### src/rtl/shift_deser.sv
// Serial-to-parallel receiver: start-bit framing, MSB-first assembly, 2-entry output FIFO.
// Optional per-word even-parity check enabled by defining SHIFT_DESER_PARITY_EN.
module shift_deser #(
  parameter int unsigned WIDTH = 4
) (
  input  logic             clk,
  input  logic             reset,
  input  logic             bit_valid,
  input  logic             serial_in,
  input  logic             clr_ovf,
  input  logic             data_ready,
  output logic [WIDTH-1:0] data_out,
  output logic             data_valid,
  output logic             busy,
  output logic             overflow
`ifdef SHIFT_DESER_PARITY_EN
  ,
  output logic             data_perr
`endif
);

  localparam int unsigned CW = $clog2(WIDTH + 1);

  typedef enum logic [1:0] {
    IDLE = 2'd0,
    DATA = 2'd1
`ifdef SHIFT_DESER_PARITY_EN
    ,
    PAR  = 2'd2
`endif
  } state_t;

  state_t           state, state_next;
  logic [CW-1:0]    cnt, cnt_next;
  logic [WIDTH-1:0] sreg, sreg_next;
  logic [WIDTH-1:0] shifted;
  logic             push;
  logic [WIDTH-1:0] push_word;
  logic             push_perr;

  logic [WIDTH-1:0] mem [2];
  logic             perr_mem [2];
  logic             wr_ptr, rd_ptr;
  logic [1:0]       count;
  logic             pop, full, accept, drop;

  assign shifted = {sreg[WIDTH-2:0], serial_in};

  always_ff @(posedge clk) begin
    if (reset) begin
      state <= IDLE;
      cnt   <= '0;
      sreg  <= '0;
    end else begin
      state <= state_next;
      cnt   <= cnt_next;
      sreg  <= sreg_next;
    end
  end

  always_comb begin
    state_next = state;
    cnt_next   = cnt;
    sreg_next  = sreg;
    push       = 1'b0;
    push_word  = '0;
    push_perr  = 1'b0;
    if (bit_valid) begin
      unique case (state)
        IDLE: begin
          if (serial_in) begin
            state_next = DATA;
            cnt_next   = '0;
          end
        end
        DATA: begin
          sreg_next = shifted;
          cnt_next  = cnt + CW'(1);
          if (cnt == CW'(WIDTH - 1)) begin
`ifdef SHIFT_DESER_PARITY_EN
            state_next = PAR;
`else
            state_next = IDLE;
            push       = 1'b1;
            push_word  = shifted;
`endif
          end
        end
`ifdef SHIFT_DESER_PARITY_EN
        PAR: begin
          state_next = IDLE;
          push       = 1'b1;
          push_word  = sreg;
          push_perr  = (^sreg) ^ serial_in;
        end
`endif
        default: state_next = IDLE;
      endcase
    end
  end

  // A push into a full buffer survives only if the head is popped on the same edge.
  assign data_valid = (count != 2'd0);
  assign full       = (count == 2'd2);
  assign pop        = data_valid && data_ready;
  assign accept     = push && (!full || pop);
  assign drop       = push && full && !pop;

  always_ff @(posedge clk) begin
    if (reset) begin
      wr_ptr      <= 1'b0;
      rd_ptr      <= 1'b0;
      count       <= 2'd0;
      overflow    <= 1'b0;
      mem[0]      <= '0;
      mem[1]      <= '0;
      perr_mem[0] <= 1'b0;
      perr_mem[1] <= 1'b0;
    end else begin
      if (accept) begin
        mem[wr_ptr]      <= push_word;
        perr_mem[wr_ptr] <= push_perr;
        wr_ptr           <= ~wr_ptr;
      end
      if (pop) rd_ptr <= ~rd_ptr;
      unique case ({accept, pop})
        2'b10:   count <= count + 2'd1;
        2'b01:   count <= count - 2'd1;
        default: count <= count;
      endcase
      if (clr_ovf)   overflow <= 1'b0;
      else if (drop) overflow <= 1'b1;
    end
  end

  assign data_out = data_valid ? mem[rd_ptr] : '0;
  assign busy     = (state != IDLE);

`ifdef SHIFT_DESER_PARITY_EN
  assign data_perr = data_valid ? perr_mem[rd_ptr] : 1'b0;
`else
  logic unused_perr;
  assign unused_perr = push_perr ^ perr_mem[0] ^ perr_mem[1];
`endif

endmodule

### config.mk
export PLATFORM = asap7
export DESIGN_NAME = shift_deser
export DESIGN_NICKNAME = d
export VERILOG_FILES = /design/src/rtl/shift_deser.sv
export SDC_FILE = /design/constraint.sdc
export NUM_CORES = 1
export LEC_CHECK = 0
export ABC_AREA = 1
export BUFFER_PORTS_ARGS = -buffer_cell BUFx2_ASAP7_75t_R
export CORE_ASPECT_RATIO = 1.75
export CORE_MARGIN = 1
export CORE_UTILIZATION = 30
export CORNER = WC
export CTS_BUF_LIST = BUFx16f_ASAP7_75t_R
export CTS_CLUSTER_DIAMETER = 8
export DETAILED_ROUTE_END_ITERATION = 16
export PLACE_DENSITY = 0.6
export REMOVE_ABC_BUFFERS = 1
export SLEW_MARGIN = 40
export SYNTH_ARGS = -nofsm -noshare
export SYNTH_HDL_FRONTEND = slang
export SYNTH_SLANG_ARGS = --single-unit
### constraint.sdc
# times in ps, capacitances in fF
create_clock -name clk -period 670 [get_ports clk]
set_input_delay 134 -clock clk [delete_from_list [all_inputs] [get_ports clk]]
set_output_delay 134 -clock clk [all_outputs]
set_load 2 [all_outputs]
### asap7_excerpts/config.mk
# Excerpt of asap7/config.mk
# The design's config.mk overrides what is set with ?=.
export DONT_USE_CELLS          = *x1p*_ASAP7* *xp*_ASAP7*
export DONT_USE_CELLS          += SDF* ICG*
export PLACE_DENSITY ?= 0.60
export MIN_ROUTING_LAYER       ?= M2
export MIN_CLK_ROUTING_LAYER   ?= M4
export MAX_ROUTING_LAYER       ?= M7
### asap7_excerpts/tech.lef
# Excerpt of asap7/lef/asap7_tech_1x_201209.lef
LAYER M2
  TYPE ROUTING ;
  DIRECTION HORIZONTAL ;
  WIDTH 0.018 ;
  PITCH 0.045 0.036 ;
END M2
LAYER M3
  TYPE ROUTING ;
  DIRECTION VERTICAL ;
  PITCH 0.036 ;
  WIDTH 0.018 ;
END M3
LAYER M4
  TYPE ROUTING ;
  DIRECTION HORIZONTAL ;
  PITCH 0.048 ;
  WIDTH 0.024 ;
END M4
LAYER M5
  TYPE ROUTING ;
  DIRECTION VERTICAL ;
  PITCH 0.048 ;
  WIDTH 0.024 ;
END M5
LAYER M6
  TYPE ROUTING ;
  DIRECTION HORIZONTAL ;
  PITCH 0.064 ;
  WIDTH 0.032 ;
END M6
LAYER M7
  TYPE ROUTING ;
  DIRECTION VERTICAL ;
  PITCH 0.064 ;
  WIDTH 0.032 ;
  TYPE ROUTING ;
  DIRECTION VERTICAL ;
END M7
# Excerpt of asap7/lef/asap7sc7p5t_28_R_1x_220121a.lef
SITE asap7sc7p5t
  CLASS CORE ;
  SIZE 0.054 BY 0.270 ;
END asap7sc7p5t
### asap7_excerpts/setRC.tcl
# Excerpt of asap7/setRC.tcl
# Resistance in kohm and capacitance in fF, per um of wire. Final timing uses extracted values instead.
set_layer_rc -layer M2 -resistance 4.62311E-02 -capacitance 1.84542E-01
set_layer_rc -layer M3 -resistance 3.63251E-02 -capacitance 1.53955E-01
set_layer_rc -layer M4 -resistance 2.03083E-02 -capacitance 1.89434E-01
set_layer_rc -layer M5 -resistance 1.93005E-02 -capacitance 1.71593E-01
set_layer_rc -layer M6 -resistance 1.18619E-02 -capacitance 1.76146E-01
set_layer_rc -layer M7 -resistance 1.25311E-02 -capacitance 1.47030E-01
set_wire_rc -signal -resistance 3.23151E-02 -capacitance 1.73323E-01
set_wire_rc -clock -resistance 5.13971E-02 -capacitance 1.44549E-01
### asap7_excerpts/cells.lib
/* An excerpt, not the whole library; the values are those that the flow read. Cells: for some kinds
   of gate, the type with the most total area after synthesis of the first run. It also covers part
   of the worst setup path after synthesis of the first run. Some of that path's arcs have their
   delay table, with only the index points near the path's slews and loads. The other tables are
   samples, cut to their first index points. All files have the units and conditions of the first.
   Other cells, attributes and tables are omitted. */
/* asap7/lib/NLDM/asap7sc7p5t_AO_RVT_SS_nldm_211120.lib.gz */
library (asap7sc7p5t_AO_RVT_SS_nldm_211120) {
  delay_model : table_lookup;
  capacitive_load_unit (1,ff);
  leakage_power_unit : "1pW";
  time_unit : "1ps";
  voltage_unit : "1V";
  input_threshold_pct_fall : 50;
  input_threshold_pct_rise : 50;
  nom_temperature : 100;
  nom_voltage : 0.63;
  output_threshold_pct_fall : 50;
  output_threshold_pct_rise : 50;
  slew_lower_threshold_pct_fall : 10;
  slew_lower_threshold_pct_rise : 10;
  slew_upper_threshold_pct_fall : 90;
  slew_upper_threshold_pct_rise : 90;
  operating_conditions (PVT_0P63V_100C) {
    process : 1;
    temperature : 100;
    voltage : 0.63;
  }
  lu_table_template (delay_template_7x7_x1) {
    variable_1 : input_net_transition;
    variable_2 : total_output_net_capacitance;
  }
  cell (AOI21x1_ASAP7_75t_R) {
    area : 0.11664;
    pin (Y) {
      direction : output;
      function : "(!A1 * !B) + (!A2 * !B)";
      timing () {
        related_pin : "A2";
        timing_sense : negative_unate;
        timing_type : combinational;
        cell_rise (delay_template_7x7_x1) {
          index_1 ("40, 80");
          index_2 ("2.88, 5.76, 11.52");
          values ( \
            "37.7186, 55.9967, 92.5412", \
            "46.445, 66.3129, 102.806" \
          );
        }
      }
    }
    pin (A1) {
      direction : input;
      capacitance : 1.02945;
    }
    pin (A2) {
      direction : input;
      capacitance : 0.885352;
    }
    pin (B) {
      direction : input;
      capacitance : 1.06635;
    }
  }
}
/* asap7/lib/NLDM/asap7sc7p5t_INVBUF_RVT_SS_nldm_220122.lib.gz */
library (asap7sc7p5t_INVBUF_RVT_SS_nldm_211120) {
  lu_table_template (delay_template_7x7_x1) {
    variable_1 : input_net_transition;
    variable_2 : total_output_net_capacitance;
  }
  cell (INVx2_ASAP7_75t_R) {
    area : 0.05832;
    pin (Y) {
      direction : output;
      function : "!A";
      timing () {
        related_pin : "A";
        timing_sense : negative_unate;
        timing_type : combinational;
        cell_rise (delay_template_7x7_x1) {
          index_1 ("5, 10");
          index_2 ("1.44, 2.88");
          values ( \
            "9.24584, 13.9292", \
            "10.9434, 15.7006" \
          );
        }
      }
    }
    pin (A) {
      direction : input;
      capacitance : 1.10936;
    }
  }
}
/* asap7/lib/NLDM/asap7sc7p5t_OA_RVT_SS_nldm_211120.lib.gz */
library (asap7sc7p5t_OA_RVT_SS_nldm_211120) {
  cell (OA21x2_ASAP7_75t_R) {
    area : 0.10206;
    leakage_power () {
      value : 2495.68;
    }
    pin (Y) {
      direction : output;
      function : "(A1 * B) + (A2 * B)";
    }
    pin (A1) {
      direction : input;
      capacitance : 0.513005;
    }
    pin (A2) {
      direction : input;
      capacitance : 0.542924;
    }
    pin (B) {
      direction : input;
      capacitance : 0.531608;
    }
  }
}
/* asap7/lib/NLDM/asap7sc7p5t_SEQ_RVT_SS_nldm_220123.lib */
library (asap7sc7p5t_SEQ_RVT_SS_nldm_220123) {
  power_lut_template (passive_power_template_7x1) {
    variable_1 : input_transition_time;
  }
  cell (DFFHQNx1_ASAP7_75t_R) {
    area : 0.2916;
    leakage_power () {
      value : 3148.24;
    }
    pin (QN) {
      direction : output;
      function : "IQN";
    }
    pin (CLK) {
      direction : input;
      capacitance : 0.446638;
      internal_power () {
        when : "(!D * !QN)";
        fall_power (passive_power_template_7x1) {
          index_1 ("5, 10");
          values ( \
            "0.451302, 0.449199" \
          );
        }
      }
    }
    pin (D) {
      direction : input;
      capacitance : 0.524726;
    }
    ff (IQN,IQNN) {
      clocked_on : "CLK";
      next_state : "!D";
    }
  }
}
/* asap7/lib/NLDM/asap7sc7p5t_SIMPLE_RVT_SS_nldm_211120.lib.gz */
library (asap7sc7p5t_SIMPLE_RVT_SS_nldm_211120) {
  lu_table_template (delay_template_7x7_x1) {
    variable_1 : input_net_transition;
    variable_2 : total_output_net_capacitance;
  }
  cell (NAND2x1_ASAP7_75t_R) {
    area : 0.08748;
    pin (Y) {
      direction : output;
      function : "(!A) + (!B)";
      timing () {
        related_pin : "A";
        timing_sense : negative_unate;
        timing_type : combinational;
        cell_rise (delay_template_7x7_x1) {
          index_1 ("10, 20, 40");
          index_2 ("0.72, 1.44, 2.88");
          values ( \
            "16.7544, 21.5823, 30.9931", \
            "20.3222, 25.1208, 34.5319", \
            "27.0473, 32.5429, 42.1174" \
          );
        }
      }
      timing () {
        related_pin : "B";
        timing_sense : negative_unate;
        timing_type : combinational;
        cell_fall (delay_template_7x7_x1) {
          index_1 ("40, 80");
          index_2 ("0.72, 1.44, 2.88");
          values ( \
            "17.6222, 22.6604, 30.5918", \
            "22.5577, 29.4689, 40.4363" \
          );
        }
      }
    }
    pin (A) {
      direction : input;
      capacitance : 0.924899;
    }
    pin (B) {
      direction : input;
      capacitance : 0.924444;
    }
  }
  cell (NAND3x1_ASAP7_75t_R) {
    area : 0.16038;
    leakage_power () {
      value : 1108.92;
    }
    pin (Y) {
      direction : output;
      function : "(!A) + (!B) + (!C)";
    }
    pin (A) {
      direction : input;
      capacitance : 1.2053;
    }
    pin (B) {
      direction : input;
      capacitance : 1.17111;
    }
    pin (C) {
      direction : input;
      capacitance : 1.11928;
    }
  }
  cell (NOR2x2_ASAP7_75t_R) {
    area : 0.1458;
    pin (Y) {
      direction : output;
      function : "(!A * !B)";
      timing () {
        related_pin : "B";
        timing_sense : negative_unate;
        timing_type : combinational;
        cell_fall (delay_template_7x7_x1) {
          index_1 ("10, 20, 40, 80");
          index_2 ("2.88, 5.76, 11.52, 23.04");
          values ( \
            "15.7406, 22.9417, 36.9486, 64.8714", \
            "19.4243, 26.5561, 40.7421, 68.6444", \
            "25.9905, 34.0992, 48.1849, 76.2921", \
            "35.3628, 46.5631, 63.4651, 91.5749" \
          );
        }
      }
    }
    pin (A) {
      direction : input;
      capacitance : 1.81013;
    }
    pin (B) {
      direction : input;
      capacitance : 1.92722;
    }
  }
}
# The excerpt's cells in the synthesized netlist of the first run
# synth_cells_by_type
cell_type	n	total_area_um2
DFFHQNx1	21	6.124
NAND3x1	9	1.443
OA21x2	11	1.123
NAND2x1	11	0.962
AOI21x1	7	0.816
NOR2x2	3	0.437
INVx2	3	0.175
other types (17)	54	4.884
all cells	119	15.965

# Worst setup path after synthesis of the first run, arc by arc
# Ideal clock, no wire load.
# synth_path_start
path_type	input -> register
port_arrival_ps	134.0
# synth_path_arcs
cell_type	pins	edges	in_slew_ps	output_load_fF	cell_delay_ps	t_out_ps
INVx2	A -> Y	fall -> rise	0.0	2.45	10.8	144.8
NOR2x2	B -> Y	rise -> fall	19.5	5.11	24.8	169.6
NAND3x2	A -> Y	fall -> rise	42.5	2.88	32.5	202.1
NOR2x2	B -> Y	rise -> fall	44.9	7.17	39.1	241.2
AOI21x1	A2 -> Y	fall -> rise	48.0	3.70	44.8	286.0
NAND2x1	B -> Y	rise -> fall	66.6	0.89	22.4	308.4
NAND2x1	A -> Y	fall -> rise	25.6	0.52	20.8	329.2
# synth_path_end
arrival_time_ps	329.2
t_required_ps	640.0
path_slack_ps	310.7

==> metrics.md, run 1 <==
| Metric | Value |
|---|---|
| Status | finished, final reports clean |
| CTS tree | done |
| Hold Path Depth | 1 |
| Total Routing Usage GR | 3.89% |
| Stages on worst setup path | 4 |
| Post-synthesis register bit count | 21 |
| Reg2Reg Depth | 6 |
| H-tree Lvls | 1 |
| Setup violations, final | 0 |
| Fin nets | 139 |
| Worst Path Buf+Inv | 1 |
| Maximum buffer depth of the clock tree | 2 |
| Slowest CP cell | DFFHQNx1 |
| Final hold vios | 0 |
| PostCTS Resize Cnt | 0 |
| WL M2 | 82 um |
| IO Pins | 13 |
| Wirelength, routed | 258 um |
| WL M3 | 152 um |
| Worst Hold Class | flop to flop |
| Root buf cell | BUFx16f |
| Final GP Congestion | 0.529 |
| Die Width | 7.51 um |
| Register area share after synthesis | 38.4% |
| Final worst path period need | 442 ps |
| # hold bufs at CTS | 0 |
| Avg WL per Cell | 1.28 um |
| Setup TNS | 0 ps |
| Post-route ant nets | 0 |
| R2R setup slack | 271 ps |
| Worst-Skew Late Latency | 51 ps |
| GR Overflow Total | 0 |
| Mapped Area | 16.0 um^2 |
| R2r endpoint | mem[0][3] |
| Cell variety after synth | 24 |
| Crit path required time | 536 ps |
| Vias | 1010 |
| Slew Viols, Final | 0 |
| Origin of the worst setup path | count[0] |
| Tcrit/Tclk final | 66.0% |
| Synth Area per Inst | 0.134 um^2 |
| Area contributors post-synth | DFFHQNx1, NAND3x1, OA21x2, NAND2x1, AO21x1 |
| Hold slack | 80.8 ps |
| Detail Placement HPWL | 209 um |
| Max-Slew Margin vs Limit | 63.5% |
| Largest net degree at the start of global routing | 15 |
| Post-CTS setup buffer count | 0 |
| Power per cell area | 3580 nW/um^2 |
| Worst setup EP type | output port |
| Area Growth Syn to Fin | 23.0% |
| Max-Cap Viols | 0 |
| RSZ-0062 raised after global routing | false |
| DR iter-0 viols | 15 |
| First-pass DRT Iterations | 2 |
| DR WL M4 | 10 um |
| Maximum vdd drop | 2660 uV |
| F_max | 2.26 GHz |
| Crit path arrival time | 308 ps |
| Startpoint Class | flop |
| Lkg Pwr | 0.231 uW |
| Core Area | 51.5 um^2 |
| Die Ht | 11.7 um |
| Worst-path clk slew | 15 ps |
| Crit path capture | data_out[1] |
| Skew final | 2.29 ps |
| Vias in the first global route | 1009 |
| CP top delay family | flip-flops |
| Worst slew pin tran | 117 ps |
| Cell count after synthesis | 119 |
| Number of CTS-inserted buffers | 3 |
| Share of the synthesized area in the top cell type | 38.4% |
| ANT cells | 0 |
| Site Rows | 35 |
| DR vias/cell | 5.00 |
| Share of layout cells above drive strength 1 | 31.1% |
| First-pass GRT wire length | 438 um |
| R2r startpoint | cnt[0] |
| Full die area | 87.5 um^2 |
| Worst Path Max Fanout | 5 |
| CTS sink cnt | 21 |
| # DRC | 0 |
| Crit path cell chain | AND2x2 -> AO21x1 -> AOI21x1 -> BUFx2 |
| Cell type with the highest aggregate area in the netlist | DFFHQNx1 |
| Kind of critical path | flop to output port |
| Yosys warns | 1 |
| Largest stage delay, worst path | 105 ps |
| Starting density of the core | 31.0% |
| IO buf count | 12 |
placed cells by master, fill, tap and decap left out, types with 4 or more instances in the layout:
cell type / instances
INVx1: 17
NAND3x1: 9
AOI21x1: 7
AO21x1: 10
BUFx2: 12
OA21x2: 11
NOR2x1: 6
NAND2x1: 11
OAI21x1: 4
DFFHQNx1: 21
INVx2: 4
worst min path at each step:
stage	start	slack, ps	endpoint
after global routing	mem[1][2]	84	mem[1][2]
after detailed placement	mem[1][3]	83	mem[1][3]
final	mem[1][2]	81	mem[1][2]
after CTS	mem[1][3]	83	mem[1][3]
after global placement	mem[1][2]	81	mem[1][2]
after floorplan	mem[1][2]	74	mem[1][2]
cell usage after synthesis:
library cell / number
OAI21x1: 4
BUFx4f: 1
OAI22x1: 1
INVx1: 17
INVx2: 3
DFFHQNx1: 21
BUFx2: 2
AO31x2: 1
AND2x2: 1
AOI21x1: 7
NOR2x1: 6
NOR2x2: 3
NOR3x2: 1
OA211x2: 1
NAND3x1: 9
AO21x1: 10
BUFx3: 2
NAND2x1: 11
NAND2x2: 1
OA21x2: 11
OR3x1: 1
NAND3x2: 1
AND3x1: 3
AOI211x1: 1
area by class of cell:
| type | count | area (um^2) |
|---|---|---|
| clock buffers | 3 | 0.962 |
| inverters | 20 | 0.919 |
| repair buffers | 14 | 1.05 |
| well taps | 70 | 2.04 |
| flip-flops and latches | 21 | 6.12 |
| multi-input cells | 73 | 8.49 |
| fillers | 252 | 31.9 |
| clock inverters | 1 | 0.0583 |
cell families (layout without fill, tap and decap cells):
kind of cell / count (synthesis) / after routing / synth area share (%)
AOI/OAI and AO/OA: 36 / 36 / 24.7
buffers and inverters: 25 / 38 / 8.49
and+or+nand+nor: 37 / 37 / 28.4
DFF: 21 / 21 / 38.4
power by group:
group	leakage (uW)	switching, uW	internal (uW)
clock	0.0219	10.9	24.5
sequential	0.0533	0.279	30.1
combinational	0.156	2.56	1.76
routing by layer:
layer / share of wire [%] / global-route usage (%)
M2: 32 / 6.48
M3: 59 / 9.36
M4: 3.9 / 0.651
M5: 4.7 / 2.09
M6: 0 / 0
M7: 0 / 0
sequential cells by signal, indices dropped and copies added (netlist names), named ones only:
name,count
mem,8
cnt,3
sreg,3
count,2
overflow,1
rd_ptr,1
state,1
wr_ptr,1
per-stage QoR:
step / setup slack (ps) / total power, uW / instances / util, % / instance area, um^2
final: 228 / 70.3 / 202 / 38.1 / 19.6
after global routing: 219 / 71.6 / 202 / 38.1 / 19.6
after CTS: 226 / 70.4 / 200 / 37.8 / 19.5
after detailed placement: 202 / 35.4 / 196 / 35.8 / 18.4
after global placement: 209 / 35.4 / 196 / 35.8 / 18.4
after floorplan: 259 / 34.1 / 114 / - / 15.5
Power figures use the tool's default switching activity.
==> run 2: changes to the inputs <==
==> constraint.sdc (replaced) <==
# times in ps, capacitances in fF
create_clock -name clk -period 420 [get_ports clk]
set_input_delay 84 -clock clk [delete_from_list [all_inputs] [get_ports clk]]
set_output_delay 84 -clock clk [all_outputs]
set_load 2 [all_outputs]
==> metrics.md, run 2 (synthesis results as in run 1) <==
| Metric | Value |
|---|---|
| Final hold vios | 0 |
| Top reg by flops | mem |
| # DRC | 0 |
| Max-Cap Viols | 0 |
| Starting density of the core | 31.0% |
| Final GP Congestion | 0.508 |
| Wirelength, routed | 254 um |
| Root buf cell | BUFx16f |
| GR Overflow Total | 0 |
| Share of layout cells above drive strength 1 | 31.1% |
| Crit path required time | 336 ps |
| CTS tree | done |
| Lkg Pwr | 0.231 uW |
| Core Area | 51.5 um^2 |
| Total Routing Usage GR | 3.86% |
| Worst slew pin tran | 136 ps |
| First-pass DRT Iterations | 2 |
| Power per cell area | 5700 nW/um^2 |
| Post-CTS setup buffer count | 0 |
| Worst Path Max Fanout | 5 |
| Number of CTS-inserted buffers | 3 |
| Vias in the first global route | 990 |
| GRT M2 Usage | 6.50% |
| Status | finished, final reports clean |
| PostCTS Resize Cnt | 0 |
| GR M4 Demand/Resource | 0.883% |
| Maximum vdd drop | 3770 uV |
| Largest regs | mem x8, cnt x3, sreg x3 |
| Area Growth Syn to Fin | 22.8% |
| Tcrit/Tclk final | 93.1% |
| Max-Slew Margin vs Limit | 57.4% |
| Avg WL per Cell | 1.26 um |
| Hold slack | 46.5 ps |
| CTS sink cnt | 21 |
| Most frequent cells in the layout | DFFHQNx1, INVx1, BUFx2, NAND2x1, OA21x2 |
| Worst-Skew Late Latency | 50 ps |
| Crit path arrival time | 307 ps |
| IO Pins | 13 |
| # hold bufs at CTS | 0 |
| Largest net degree at the start of global routing | 13 |
| Slew Viols, Final | 0 |
| Maximum buffer depth of the clock tree | 2 |
| First-pass GRT wire length | 427 um |
| H-tree Lvls | 1 |
| Fin nets | 139 |
| Full die area | 87.5 um^2 |
| Worst-path clk slew | 15 ps |
| IO buf count | 12 |
| F_max | 2.56 GHz |
| Site Rows | 35 |
| Post-route ant nets | 0 |
| Setup TNS | 0 ps |
| Die Ht | 11.7 um |
| DR iter-0 viols | 29 |
| Commonest non-fill, non-tap cell in the layout | DFFHQNx1 |
| Skew final | 2.42 ps |
| WL M3 | 142 um |
| Detail Placement HPWL | 209 um |
| Worst setup EP type | output port |
| DR WL M4 | 11 um |
| Max reg flops | 8 |
| GRT busiest layer | M3 |
| GRT M3 Usage | 8.85% |
| Vias | 985 |
| Kind of critical path | flop to output port |
| Startpoint Class | flop |
| Worst Hold Class | input pin to flop |
| DR vias/cell | 4.88 |
| Final worst path period need | 391 ps |
| Die Width | 7.51 um |
| ANT cells | 0 |
| WL M2 | 87 um |
| Setup violations, final | 0 |
| RSZ-0062 raised after global routing | false |
==> run 2: changes by cell type in the layout (fill, tap and decap cells not counted) <==
cell	before	now
BUFx2	12	14
BUFx3	2	0
==> run 2: stage by stage <==
step	cells	setup slack (ps)	total power (uW)	instance area [um^2]	utilization [%]
6_report	202	28.9	112	19.6	38.0
5_1_grt	202	20.7	114	19.6	38.0
4_1_cts	202	28.3	112	19.6	38.0
3_5_place_dp	198	46.4	56.5	18.6	36.1
3_3_place_gp	198	51.5	56.4	18.6	36.1
2_1_floorplan	114	44.3	54.2	15.5	-
==> run 2: where the power goes <==
group / leakage, uW / switching [uW] / internal (uW)
clock network: 0.0219 / 17.3 / 39.1
registers: 0.0533 / 0.454 / 48.0
logic: 0.156 / 4.07 / 2.64
total: 0.231 / 21.8 / 89.7
==> run 2: worst paths after layout <==
kind,start,endpoint,slack [ps],cells after the start
worst max-delay path,count[0],data_out[2],29,4
worst min-delay path,clr_ovf,overflow,47,2
worst max register to register,cnt[0],mem[0][1],63,6
worst min register to register,mem[1][2],mem[1][2],80,1
==> run 2: final cells by class <==
| cell class | instances | area, um^2 |
|---|---|---|
| tap | 70 | 2.04 |
| fill | 253 | 31.9 |
| clock buffer | 3 | 0.962 |
| inverter | 20 | 0.919 |
| sequential | 21 | 6.12 |
| clock inverter | 1 | 0.0583 |
| timing repair buffer | 14 | 1.02 |
| multi-input combinational | 73 | 8.49 |
==> run 2: worst max-delay path, cell delays in order (launching register included) <==
cell and delay [ps]:
DFFHQNx1 103, AND2x2 58, AO21x1 40, AOI21x1 19, BUFx2 36
==> run 2: layer usage <==
layer / vias to the layer above / part of all wire [%]
M7: - / 0
M6: 0 / 0
M5: 0 / 5.1
M4: 9 / 4.3
M3: 30 / 56
M2: 536 / 34
M1: 410 / -
